### config.mk
export PLATFORM = ihp-sg13g2
export DESIGN_NAME = seg7_scan_ctrl
export DESIGN_NICKNAME = d
export VERILOG_FILES = /design/src/rtl/seg7_scan_ctrl.sv
export SDC_FILE = /design/constraint.sdc
export NUM_CORES = 1
export LEC_CHECK = 0
export ABC_AREA = 0
export BUFFER_PORTS_ARGS = -buffer_cell sg13g2_buf_2
export CORE_UTILIZATION = 54
export CTS_BUF_LIST = sg13g2_buf_4
export DETAILED_ROUTE_END_ITERATION = 10
export GPL_TIMING_DRIVEN = 0
export PLACE_DENSITY = 0.86
export SETUP_SLACK_MARGIN = 0.15
export SLEW_MARGIN = 40
export SYNTH_ARGS = -nofsm -noshare
export SYNTH_HDL_FRONTEND = slang
export SYNTH_SLANG_ARGS = --single-unit
export TNS_END_PERCENT = 100
### constraint.sdc
create_clock -name Clk -period 1.8 [get_ports Clk]
set_clock_uncertainty 0.1 [all_clocks]
set_input_delay 0.36 -clock Clk [delete_from_list [all_inputs] [get_ports Clk]]
set_output_delay 0.36 -clock Clk [all_outputs]
set_load 0.02 [all_outputs]
### src/rtl/seg7_scan_ctrl.sv
// Multiplexed 8-digit 7-segment scan controller with frame-synchronous value commit.
// Optional macro LEADING_ZERO_BLANK_EN blanks leading zero digits (digit 0 always shown).
module seg7_scan_ctrl #(
  parameter int unsigned CLK_DIV      = 100000,
  parameter int unsigned BLANK_CYCLES = 16,
  parameter int unsigned CNT_W        = 17
) (
  input  logic        Clk,
  input  logic        Rst_n,
  input  logic [31:0] Value,
  input  logic        Load,
  output logic        Pending,
  output logic        FrameDone,
  output logic [6:0]  out7,
  output logic [7:0]  en_out
);

  typedef enum logic {BLANK, SHOW} state_t;

  state_t            state, state_n;
  logic [CNT_W-1:0]  cnt, cnt_n;
  logic [2:0]        digit, digit_n;
  logic [31:0]       shown, shown_n, staged;
  logic              boundary;
  logic [6:0]        seg_n;
  logic [7:0]        en_n;

  function automatic logic [6:0] dec(input logic [3:0] n);
    logic [6:0] s;
    case (n)
      4'h0: s = 7'h01;  4'h1: s = 7'h4F;  4'h2: s = 7'h12;  4'h3: s = 7'h06;
      4'h4: s = 7'h4C;  4'h5: s = 7'h24;  4'h6: s = 7'h20;  4'h7: s = 7'h0F;
      4'h8: s = 7'h00;  4'h9: s = 7'h04;  4'hA: s = 7'h08;  4'hB: s = 7'h60;
      4'hC: s = 7'h31;  4'hD: s = 7'h42;  4'hE: s = 7'h30;  4'hF: s = 7'h38;
      default: s = 7'h7F;
    endcase
    return s;
  endfunction

  always_comb begin
    state_n  = state;
    cnt_n    = cnt + 1'b1;
    digit_n  = digit;
    boundary = 1'b0;
    case (state)
      BLANK: if (cnt == CNT_W'(BLANK_CYCLES - 1)) begin
        state_n = SHOW;
        cnt_n   = '0;
      end
      SHOW: if (cnt == CNT_W'(CLK_DIV - 1)) begin
        state_n  = BLANK;
        cnt_n    = '0;
        digit_n  = digit + 3'd1;
        boundary = (digit == 3'd7);
      end
      default: state_n = BLANK;
    endcase
  end

  // Outputs are decoded from next-state values so the registered outputs line up with state.
  always_comb begin
    shown_n = (boundary && Pending) ? staged : shown;
    en_n    = '1;
    seg_n   = '1;
    if (state_n == SHOW) begin
      en_n  = ~(8'b1 << digit_n);
      seg_n = dec(shown_n[{digit_n, 2'b00} +: 4]);
`ifdef LEADING_ZERO_BLANK_EN
      if (digit_n != 3'd0 && (shown_n >> {digit_n, 2'b00}) == 32'd0)
        seg_n = '1;
`endif
    end
  end

  always_ff @(posedge Clk or negedge Rst_n) begin
    if (!Rst_n) begin
      state     <= BLANK;
      cnt       <= '0;
      digit     <= '0;
      shown     <= '0;
      staged    <= '0;
      Pending   <= 1'b0;
      FrameDone <= 1'b0;
      out7      <= '1;
      en_out    <= '1;
    end else begin
      state     <= state_n;
      cnt       <= cnt_n;
      digit     <= digit_n;
      shown     <= shown_n;
      FrameDone <= boundary;
      out7      <= seg_n;
      en_out    <= en_n;
      // A Load coinciding with a boundary wins: the old staged value commits, the new one waits.
      if (Load) begin
        staged  <= Value;
        Pending <= 1'b1;
      end else if (boundary) begin
        Pending <= 1'b0;
      end
    end
  end

endmodule
==> PnR_summary.wiki, run 1 <==
{| class="wikitable"
! Metric !! Value
|-
| RSZ-0062 raised after global routing || true
|-
| Type of the worst setup path || reg -> reg
|-
| Latest clock arrival within the worst-skew pair || 310 ps
|-
| Synth cell types || 34
|-
| Seq pwr share || 75.8%
|-
| Least setup slack across all paths after layout || -697 ps
|-
| TritonCTS clock tree || built
|-
| Top_reg_cell synth || sg13g2_dfrbpq_1
|-
| Maximum number of pins on one net before global-route repair || 17
|-
| Final routed wirelength across all metal layers || 20.8 mm
|-
| Buf+Inv Stages, Crit Path || 10
|-
| FF/Latch Area || 5000 µm²
|-
| Most numerous cell on the critical path || sg13g2_buf_8
|-
| Global-route wire length before repair || 30.5 mm
|-
| Internal power || 0.00351 W
|-
| Number of vias per cell || 6.83
|-
| Io pins || 52
|-
| Total count of hold-check failures in the final report || 0
|-
| Hold bufs inserted after CTS || 0
|-
| Cells along the critical path || buf_8 > and4_1 > buf_8 > nand3_1 > buf_4 > nor4_2 > buf_8 > buf_16 > buf_2 > buf_8 > buf_2 > mux2_1 > a221oi_1 > a22oi_1 > buf_4 > buf_8 > nand2b_1 > o21ai_1 > a221oi_1
|-
| Switching power total || 0.000593 W
|-
| Flop and latch count out of synthesis || 102
|-
| Initial antenna violation count || 0
|-
| Achievable Freq || 401 MHz
|-
| Post-route DRC violation count || 0
|-
| Number of buffers on the longest clock path || 2
|-
| Max-capacitance violation count || 0
|-
| Placed instance area || 10100 µm²
|-
| Share of cells above drive strength 1 || 24.4%
|-
| Post-synth top area cell || sg13g2_dfrbpq_1
|-
| Cell area after layout || 11500 µm²
|-
| Placed wire-length estimate after detailed placement || 14.1 mm
|-
| Share of power burned in combinational logic || 3.1%
|-
| Max stage delay on crit path || 200 ps
|-
| Top cell family by delay on the critical path || buffers and inverters
|-
| Peak supply drop || 3230 µV
|-
| Post-Layout Cell Count || 692
|-
| Slew of the pin with the lowest slew margin || 413 ps
|-
| Antenna cell count || 0
|-
| Clock power share || 21.1%
|-
| Max H-tree Level || 4
|-
| Gp weighted congestion || 0.498
|-
| Post-Synthesis Cells || 496
|-
| Maximum net fanout on the critical path || 7
|-
| Path type of the worst min-delay path || in -> reg
|-
| Slew headroom || 83.5%
|-
| Final critical-path share of the clock period || 139%
|-
| DRT iter0 DRCs || 378
|-
| Startpoint class of the critical path || flip-flop
|-
| Result of the run || finished with violations
|-
| GRT Residual Overflow || 0
|-
| Area of the die || 27700 µm²
|-
| Average routed wire per standard cell || 30.1 µm
|-
| Max-fanout violation count || 1
|-
| Final worst path period need || 2500 ps
|-
| Global-route usage over all layers || 9.62%
|-
| Endpoint class of the critical path || flip-flop
|-
| Number of global-route vias before repair || 4442
|-
| Synthesized area per cell || 18.8 µm²
|-
| Tap cell count || 0
|-
| Leakage || 422 nW
|-
| Num Clock Sinks || 102
|-
| Area inside the core boundary || 16800 µm²
|-
| Net switching fraction of the power || 14.5%
|-
| Area growth, synth to finish || 24.0%
|-
| Number of routed nets with antenna violations || 0
|-
| Power per standard cell area || 355 nW/µm²
|-
| Cell with the largest stage delay on the worst path || sg13g2_dfrbpq_1
|-
| Die W || 166 µm
|-
| Power, Total || 0.00410 W
|-
| Critical path arrival || 2550 ps
|-
| Most used cells in the layout excluding fill and tap cells || 98 x sg13g2_dfrbpq_1, 94 x sg13g2_buf_1, 78 x sg13g2_buf_2, 51 x sg13g2_mux2_1
|-
| Violated checks || max-fanout violations, negative setup slack
|-
| Number of buffers added by the clock tree synthesis step || 17
|-
| Clk pin slew, worst setup/hold paths || 60 ps
|-
| Area used by multi-input combinational logic || 3820 µm²
|-
| Seq/Total Area, Yosys || 53.7%
|-
| Post-synth net total || 531
|-
| Count of fill cells added during filler insertion || 731
|-
| NumNets Final || 719
|-
| Final number of max-transition violations || 0
|-
| Most common cell after layout, fill and taps aside || sg13g2_dfrbpq_1
|-
| Synthesized area || 9310 µm²
|-
| Router iterations before antenna repair || 5
|-
| Inst Count DP || 592
|-
| Root buffer selected by CTS || sg13g2_buf_4
|-
| Synthesis Warnings || 1
|-
| Die height || 166 µm
|-
| Required time of the critical path || 1860 ps
|-
| Total number of placement rows || 34
|-
| Port bufs || 50
|-
| Accumulated negative setup slack || -5310 ps
|-
| Total via count after detailed routing || 4726
|-
| Area share of the largest cell type after synthesis || 53.7%
|-
| Main area contributors after synthesis || sg13g2_dfrbpq_1 54%, sg13g2_mux2_1 9.9%, sg13g2_o21ai_1 4.0%, sg13g2_nand2_1 3.5%, sg13g2_nand3_1 3.2%
|-
| Final setup viols || 19
|-
| Initial core utilization || 55.3%
|}
-- worst register-to-register path, stage by stage, from the launching register on --
cell and delay, ps:
sg13g2_dfrbpq_1 200, sg13g2_buf_8 70, sg13g2_and4_1 150, sg13g2_buf_8 80, sg13g2_nand3_1 120, sg13g2_buf_4 130
sg13g2_nor4_2 160, sg13g2_buf_8 130, sg13g2_buf_16 70, sg13g2_buf_2 80, sg13g2_buf_8 70, sg13g2_buf_2 70
sg13g2_mux2_1 170, sg13g2_a221oi_1 180, sg13g2_a22oi_1 130, sg13g2_buf_4 110, sg13g2_buf_8 80, sg13g2_nand2b_1 40
sg13g2_o21ai_1 80, sg13g2_a221oi_1 160
-- path summary, 6_finish.rpt --
path / startpoint / end / slack [ps] / depth (start not counted)
worst max register to register: cnt[0] / out7[3] / -700 / 19
worst min-delay path: Value[11] / staged[11] / 140 / 2
max in group asynchronous: Rst_n / staged[6] / 550 / 5
worst max-delay path: cnt[0] / out7[3] / -700 / 19
min in group asynchronous: Rst_n / staged[21] / 310 / 2
worst min register to register: staged[24] / shown[24] / 190 / 2
-- routing by layer --
| layer | vias to the layer above | routed length, µm | track usage [%] |
|---|---|---|---|
| Metal3 | 349 | 8120 | 13.6 |
| Metal1 | 2212 | - | - |
| Metal5 | - | 96 | 0.0380 |
| Metal2 | 2148 | 10100 | 25.0 |
| Metal4 | 17 | 2450 | 1.33 |
-- timing repair --
action,CTS,global route
setup endpoints to repair,42,42
pin swaps,29,32
setup buffers,41,32
gates resized for setup,51,54
-- per-stage QoR --
step           worst slack [ps]  hold WS, ps  util (%)
2_1_floorplan             -69.7          162         -
3_3_place_gp               -367          170      58.0
3_5_place_dp               -866          184      60.0
4_1_cts                    -600          135      65.2
5_1_grt                    -846          107      68.6
6_report                   -697          141      68.6
-- synth_stat cells (all sizes together), types with 3 or more instances --
cell type,number
mux4,4
a21oi,13
inv,30
a221oi,10
nand2b,4
o21ai,41
dfrbpq,102
nand2,45
nor4,14
and2,4
nor2,26
a21o,5
xor2,9
mux2,51
or2,4
and4,3
and3,5
nand3,33
xnor2,10
a22oi,11
buf,43
nor3,11
nand4,11
-- power groups by stage --
stage	logic [W]	clock network, W	registers [W]
final	0.000129	0.000865	0.00311
after global routing	0.000139	0.000954	0.00311
after CTS	0.000129	0.000866	0.00311
after detailed placement	0.000129	0	0.00315
after global placement	0.000110	0	0.00315
after floorplan	0.0000554	0	0.00314
-- cells by family (layout without fill, tap and decap cells) --
kind of cell | after synthesis | in the layout | share of synthesized area (%)
compound gates | 80 | 80 | 8.79
xor+xnor | 19 | 19 | 2.96
buf+inv | 73 | 269 | 6.45
flops | 102 | 102 | 53.7
mux | 55 | 55 | 11.6
simple gates | 167 | 167 | 16.5
-- state kept, by name, summed over array words and instances (netlist names) --
name / cells
cnt: 17
FrameDone: 1
en_out: 8
digit: 3
staged: 32
shown: 32
state: 1
out7: 7
Pending: 1
-- final cells by class --
class | count | share of cell area [%]
plain buffers | 43 | 4.49
clock inverters | 10 | 0.471
multi-input cells | 321 | 33.1
flip-flops and latches | 102 | 43.3
clock buffers | 17 | 2.14
repair buffers | 169 | 15.0
inverters | 30 | 1.49
(Power assumes the default switching activity.)
==> run 2, diff against run 1 <==
BUFFER_PORTS_ARGS = -buffer_cell sg13g2_buf_4   (was -buffer_cell sg13g2_buf_2)
==> run 2 against run 1 <==
The flow still finishes with violations (max-fanout violations, negative setup slack). Cell area increased by 5.1%. Critical path type unchanged. Largest power group unchanged. Utilization grew 3.5 points. Register-to-register slack improved by 50 ps. Sequential share of layout area shrank 2.1 points. Critical endpoint is now out7[1]. Combinational power up 12%. Routed wire length rose by 5.9%. Non-clock buffer count up 11.
==> PnR_summary.wiki, run 2 (synthesis results as in run 1) <==
{| class="wikitable"
! Metric !! Value
|-
| Final critical-path share of the clock period || 136% (-2.9 points)
|-
| Count of fill cells added during filler insertion || 662 (-9.4%)
|-
| Max H-tree Level || 4 (unchanged)
|-
| Power, Total || 0.00411 W (+0.16%)
|-
| Number of vias per cell || 7.04 (+3.1%)
|-
| Clk pin slew, worst setup/hold paths || 50 ps (about the same)
|-
| Root buffer selected by CTS || sg13g2_buf_4
|-
| Area used by multi-input combinational logic || 3850 µm² (+0.86%)
|-
| Total length of routed Metal4 wires || 2.70 mm (+11%)
|-
| Total count of hold-check failures in the final report || 0 (unchanged)
|-
| Area of the die || 27700 µm² (unchanged)
|-
| Max-capacitance violation count || 0 (unchanged)
|-
| Startpoint class of the critical path || flip-flop
|-
| Number of buffers added by the clock tree synthesis step || 17 (unchanged)
|-
| Final setup viols || 11 (-8)
|-
| Number of routed nets with antenna violations || 0 (unchanged)
|-
| Type of the worst setup path || reg -> reg
|-
| Area growth, synth to finish || 30.4%
|-
| Gp weighted congestion || 0.499 (+0.10%)
|-
| Average routed wire per standard cell || 31.3 µm (+4.2%)
|-
| Total number of placement rows || 34 (unchanged)
|-
| Num Clock Sinks || 102 (unchanged)
|-
| Final routed wirelength across all metal layers || 22.0 mm (+5.9%)
|-
| Initial core utilization || 55.3% (unchanged)
|-
| Violated checks || max-fanout violations, negative setup slack
|-
| Global-route usage over all layers || 9.85% (+0.24 points)
|-
| Max-fanout violation count || 1 (unchanged)
|-
| Die height || 166 µm (unchanged)
|-
| Least setup slack across all paths after layout || -644 ps (+52.7 ps)
|-
| Hold bufs inserted after CTS || 0 (unchanged)
|-
| Antenna cell count || 0 (unchanged)
|-
| Slew headroom || 87.1% (+3.5 points)
|-
| NumNets Final || 730 (+1.5%)
|-
| Placed wire-length estimate after detailed placement || 14.1 mm (-0.45%)
|-
| Peak supply drop || 5200 µV (+61%)
|-
| Maximum net fanout on the critical path || 8 (+1)
|-
| Final number of max-transition violations || 0 (unchanged)
|-
| Leakage || 407 nW (-3.6%)
|-
| Tap cell count || 0 (unchanged)
|-
| Result of the run || finished with violations
|-
| Total via count after detailed routing || 4948 (+4.7%)
|-
| Maximum number of pins on one net before global-route repair || 17 (unchanged)
|-
| Post-route DRC violation count || 0 (unchanged)
|-
| Post-route Metal2 wirelength || 10.9 mm (+7.6%)
|-
| Slew of the pin with the lowest slew margin || 325 ps (-88.9 ps)
|-
| Number of buffers on the longest clock path || 2 (unchanged)
|-
| Endpoint class of the critical path || flip-flop
|-
| Path type of the worst min-delay path || in -> reg
|-
| Achievable Freq || 409 MHz (+2.2%)
|-
| Required time of the critical path || 1860 ps (about the same)
|-
| Final worst path period need || 2440 ps (-52.7 ps)
|-
| Area inside the core boundary || 16800 µm² (unchanged)
|-
| Global-route wire length before repair || 31.6 mm (+3.5%)
|-
| Share of cells above drive strength 1 || 24.9% (+0.47 points)
|-
| Most used cells in the layout excluding fill and tap cells || 107 x sg13g2_buf_1, 96 x sg13g2_dfrbpq_1, 79 x sg13g2_buf_4, 51 x sg13g2_mux2_1, 41 x sg13g2_o21ai_1
|-
| Io pins || 52 (unchanged)
|-
| Port bufs || 50 (unchanged)
|-
| Initial antenna violation count || 0 (unchanged)
|-
| Post-Layout Cell Count || 703 (+1.6%)
|-
| Hold path cells || 2 (unchanged)
|-
| Router iterations before antenna repair || 5 (unchanged)
|-
| Most common cell after layout, fill and taps aside || sg13g2_buf_1
|-
| Number of global-route vias before repair || 4648 (+4.6%)
|-
| Reg2reg setup slack || -640 ps (+50 ps)
|-
| Inst Count DP || 593 (+0.17%)
|-
| Latest clock arrival within the worst-skew pair || 300 ps (about the same)
|-
| FF/Latch Area || 5010 µm² (about the same)
|-
| GRT Residual Overflow || 0 (unchanged)
|-
| Power per standard cell area || 339 nW/µm² (-4.7%)
|-
| TritonCTS clock tree || built
|-
| Largest registers || shown x32, staged x32, cnt x17
|-
| Metal3 Routed Length || 8.25 mm (+1.6%)
|-
| Post-placement setup slack || -890 ps (-24.4 ps)
|-
| Die W || 166 µm (unchanged)
|-
| Critical path arrival || 2500 ps (-50 ps)
|-
| DRT iter0 DRCs || 591 (+56%)
|-
| RSZ-0062 raised after global routing || true
|-
| Number of cells on the worst reg-to-reg path || 18 (-1)
|}
## run 2: changes by cell type in the layout (fill, tap and decap cells not counted), sizes merged
cell / delta
buf: +11
## run 2: timing repair
item | in CTS | in global routing
setup endpoints to repair | 39 | 44
gates resized for setup | 71 | 54
setup buffers | 54 | 29
pin swaps | 39 | 37
## run 2: metal layers
| metal | share of wire, % | vias up | global-route usage [%] |
|---|---|---|---|
| Metal4 | 12 | 25 | 0.753 |
| Metal2 | 50 | 2275 | 26.2 |
| Metal1 | - | 2235 | - |
| Metal3 | 37 | 413 | 14.0 |
| Metal5 | 0.73 | - | 0.101 |
## run 2: path summary, 6_finish.rpt
check | startpoint | to
min in group asynchronous | Rst_n | staged[30]
min reg2reg | staged[24] | shown[24]
max | cnt[0] | out7[1]
min | Value[21] | staged[21]
max in group asynchronous | Rst_n | cnt[11]
max reg2reg | cnt[0] | out7[1]
## run 2: critical path, stage by stage (launching register included)
cell	delay [ps]
sg13g2_dfrbpq_1	200
sg13g2_buf_8	80
sg13g2_and4_1	160
sg13g2_buf_8	90
sg13g2_nand3_1	100
sg13g2_buf_4	120
sg13g2_buf_8	80
sg13g2_buf_16	70
sg13g2_buf_16	70
sg13g2_buf_16	70
sg13g2_o21ai_1	190
sg13g2_a22oi_1	110
sg13g2_a221oi_1	170
sg13g2_a22oi_1	170
sg13g2_buf_4	130
sg13g2_buf_16	80
sg13g2_nor2b_2	90
sg13g2_o21ai_1	80
sg13g2_a221oi_1	140
## run 2: cell type report
| class | count | share of cell area, % |
|---|---|---|
| multi-input combinational | 321 | 31.7 |
| buffer | 43 | 4.60 |
| inverter | 30 | 1.41 |
| timing repair buffer | 180 | 18.5 |
| clock inverter | 10 | 0.448 |
| sequential | 102 | 41.3 |
| clock buffer | 17 | 2.03 |
## run 2: through the flow
| stage | setup TNS (ps) | area, µm² | hold WS (ps) | util [%] |
|---|---|---|---|---|
| finish | -4410 | 12100 | 148 | 72.1 |
| global route | -5960 | 12100 | 100 | 72.1 |
| CTS | -3530 | 11500 | 132 | 68.2 |
| detailed placement | -10730 | 10400 | 185 | 61.7 |
| global placement | -2280 | 10000 | 171 | 59.7 |
| floorplan | -330 | 9320 | 162 | - |
## run 2: power by group
| group | internal [W] | switching, W | total [W] |
|---|---|---|---|
| logic | 0.0000846 | 0.0000591 | 0.000144 |
| registers | 0.00308 | 0.0000321 | 0.00311 |
| clock network | 0.000362 | 0.000492 | 0.000855 |
==> run 3, diff against run 2 <==
SETUP_SLACK_MARGIN = 0.5   (was 0.15)
==> run 3 against run 2 <==
The flow still finishes with violations (max-fanout violations, negative setup slack). Global-route usage grew 0.61 points. First-iteration DRC count grew 10%. Sequential share of layout area shrank 1.5 points. Final cell count grew 3.1%. Clock power grew 3.4%. Register-to-register slack gained 20 ps. Largest power group unchanged. Highest routed layer unchanged.
==> PnR_summary.wiki, run 3 (synthesis results as in run 1) <==
{| class="wikitable"
! Metric !! Value
|-
| Result of the run || finished with violations
|-
| Violated checks || max-fanout violations, negative setup slack
|-
| NumNets Final || 752 (+3.0%)
|-
| Switching power total || 0.000610 W (+4.6%)
|-
| Average routed wire per standard cell || 32.4 µm (+3.3%)
|-
| Final setup viols || 10 (-1)
|-
| Share of power burned in combinational logic || 3.5% (about the same)
|-
| Gp weighted congestion || 0.495 (-0.66%)
|-
| Post-layout utilization of the core || 74.8% (+2.7 points)
|-
| Final critical-path share of the clock period || 134% (-1.3 points)
|-
| DRT iter0 DRCs || 651 (+10%)
|-
| Max H-tree Level || 4 (unchanged)
|-
| Area used by multi-input combinational logic || 3880 µm² (+0.61%)
|-
| Initial core utilization || 55.3% (unchanged)
|-
| Cell with the largest stage delay on the worst path || sg13g2_nand4_1
|-
| Hold bufs inserted after CTS || 0 (unchanged)
|-
| Area of the die || 27700 µm² (unchanged)
|-
| Die W || 166 µm (unchanged)
|-
| Most numerous cell on the critical path || sg13g2_buf_8
|-
| FF/Latch Area || 5010 µm² (+0.11%)
|-
| Antenna cell count || 0 (unchanged)
|-
| Die height || 166 µm (unchanged)
|-
| Required time of the critical path || 1860 ps (about the same)
|-
| Number of cells on the worst reg-to-reg path || 19 (+1)
|-
| Post-route DRC violation count || 0 (unchanged)
|-
| Cells along the critical path || buf_8 > and4_1 > buf_8 > nand3_1 > buf_4 > buf_8 > buf_8 > buf_16 > buf_16 > buf_8 > o21ai_1 > nand4_1 > nand4_1 > a22oi_1 > buf_4 > buf_16 > nor2b_2 > o21ai_1 > a221oi_1
|-
| Hold path cells || 2 (unchanged)
|-
| Io pins || 52 (unchanged)
|-
| Slew of the pin with the lowest slew margin || 401 ps (+76.2 ps)
|-
| Latest clock arrival within the worst-skew pair || 300 ps (about the same)
|-
| TritonCTS clock tree || built
|-
| GRT Residual Overflow || 0 (unchanged)
|-
| RSZ-0062 raised after global routing || true
|-
| Max-fanout violation count || 1 (unchanged)
|-
| Critical Path Stages || 19 (+1)
|-
| Count of fill cells added during filler insertion || 633 (-4.4%)
|-
| Maximum net fanout on the critical path || 8 (unchanged)
|-
| Clock power share || 21.4% (+0.6 points)
|-
| Global-route wire length before repair || 33.2 mm (+5.1%)
|-
| Most common cell after layout, fill and taps aside || sg13g2_buf_1
|-
| Largest registers || shown x32, staged x32, cnt x17
|-
| Clk pin slew, worst setup/hold paths || 60 ps (about the same)
|-
| Peak supply drop || 4600 µV (-12%)
|-
| Endpoint class of the critical path || flip-flop
|-
| Critical path arrival || 2480 ps (-20 ps)
|-
| Max-capacitance violation count || 0 (unchanged)
|-
| Most used cells in the layout excluding fill and tap cells || 106 x sg13g2_buf_1, 93 x sg13g2_dfrbpq_1, 80 x sg13g2_buf_4, 51 x sg13g2_mux2_1, 41 x sg13g2_o21ai_1
|-
| Leakage || 387 nW (-4.8%)
|-
| Initial antenna violation count || 0 (unchanged)
|-
| Buf+Inv Stages, Crit Path || 10 (+1)
|-
| Port bufs || 50 (unchanged)
|-
| Total via count after detailed routing || 5138 (+3.8%)
|-
| Top cell family by delay on the critical path || buffers and inverters
|-
| Total number of placement rows || 34 (unchanged)
|-
| Achievable Freq || 413 MHz (+0.97%)
|-
| Cell area after layout || 12600 µm² (+3.8%)
|-
| Global-route usage over all layers || 10.5% (+0.61 points)
|-
| Total count of hold-check failures in the final report || 0 (unchanged)
|-
| Share of cells above drive strength 1 || 28.3% (+3.4 points)
|-
| Area inside the core boundary || 16800 µm² (unchanged)
|-
| Seq pwr share || 75.1% (-0.6 points)
|-
| Tap cell count || 0 (unchanged)
|-
| Number of routed nets with antenna violations || 0 (unchanged)
|-
| Startpoint class of the critical path || flip-flop
|-
| Slew headroom || 84.0% (-3.0 points)
|-
| Final worst path period need || 2420 ps (-23.5 ps)
|-
| Placed wire-length estimate after detailed placement || 14.2 mm (+0.77%)
|-
| Number of vias per cell || 7.09 (+0.69%)
|-
| Launch instance of the worst min-delay path || Value[31]
|-
| Max stage delay on crit path || 210 ps (about the same)
|-
| Number of buffers on the longest clock path || 2 (unchanged)
|-
| Path type of the worst min-delay path || in -> reg
|-
| Tightest hold margin || 141 ps (-6.64 ps)
|-
| Num Clock Sinks || 102 (unchanged)
|-
| Final routed wirelength across all metal layers || 23.5 mm (+6.5%)
|-
| Number of buffers added by the clock tree synthesis step || 17 (unchanged)
|-
| Area growth, synth to finish || 35.3%
|-
| Root buffer selected by CTS || sg13g2_buf_4
|-
| Power per standard cell area || 328 nW/µm² (-3.1%)
|-
| Placed instance area || 10500 µm² (+0.77%)
|-
| Power, Total || 0.00413 W (+0.63%)
|-
| Launching element of the worst setup path || cnt[0]
|-
| Type of the worst setup path || reg -> reg
|-
| Internal power || 0.00352 W (about the same)
|-
| Inst Count DP || 591 (-0.34%)
|-
| Number of global-route vias before repair || 4773 (+2.7%)
|-
| Router iterations before antenna repair || 6 (+1)
|-
| Final number of max-transition violations || 0 (unchanged)
|-
| Maximum number of pins on one net before global-route repair || 17 (unchanged)
|-
| Reg2Reg Launch Point || cnt[0]
|-
| Least setup slack across all paths after layout || -620 ps (+23.5 ps)
|-
| Net switching fraction of the power || 14.8% (+0.56 points)
|-
| Post-Layout Cell Count || 725 (+3.1%)
|}
run 3: changes by cell type in the layout (fill, tap and decap cells not counted), sizes merged:
cell,change
buf,+22
run 3: area by class of cell:
class,count,share of cell area (%)
Sequential cell,102,39.8
Clock inverter,10,0.432
Multi-Input combinational cell,321,30.8
Timing Repair Buffer,202,20.6
Clock buffer,17,1.96
Inverter,30,1.37
Buffer,43,5.07
run 3: final timing paths:
path | endpoint | slack (ps)
hold reg to reg | shown[5] | 190
min in group asynchronous | shown[8] | 310
max in group asynchronous | cnt[5] | 530
hold / removal | staged[31] | 140
setup / recovery | out7[1] | -620
setup reg to reg | out7[1] | -620
run 3: repair_timing:
item / 4_1_cts / 5_1_grt
gates resized for setup: 97 / 55
setup buffers: 77 / 30
pin swaps: 50 / 34
endpoints found under the setup margin: 71 / 65
run 3: per-stage QoR:
| step | setup WS [ps] | TNS [ps] |
|---|---|---|
| 2_1_floorplan | -69.3 | -323 |
| 3_3_place_gp | -351 | -2290 |
| 3_5_place_dp | -878 | -9470 |
| 4_1_cts | -524 | -3840 |
| 5_1_grt | -741 | -6700 |
| 6_report | -620 | -4750 |
run 3: power by group through the flow:
stage | Sequential (W) | Clock (W) | Combinational (W)
floorplan | 0.00314 | 0 | 0.0000554
global placement | 0.00315 | 0 | 0.000127
detailed placement | 0.00315 | 0 | 0.000143
CTS | 0.00311 | 0.000875 | 0.000144
global route | 0.00311 | 0.000968 | 0.000156
finish | 0.00311 | 0.000884 | 0.000145
run 3: metal layers:
metal | global-route usage, % | routed length, µm | share of wire [%] | up-vias
Metal5 | 0 | 255 | 1.1 | -
Metal4 | 1.83 | 3290 | 14 | 46
Metal3 | 14.5 | 8800 | 37 | 524
Metal2 | 27.3 | 11100 | 47 | 2287
Metal1 | - | - | - | 2281
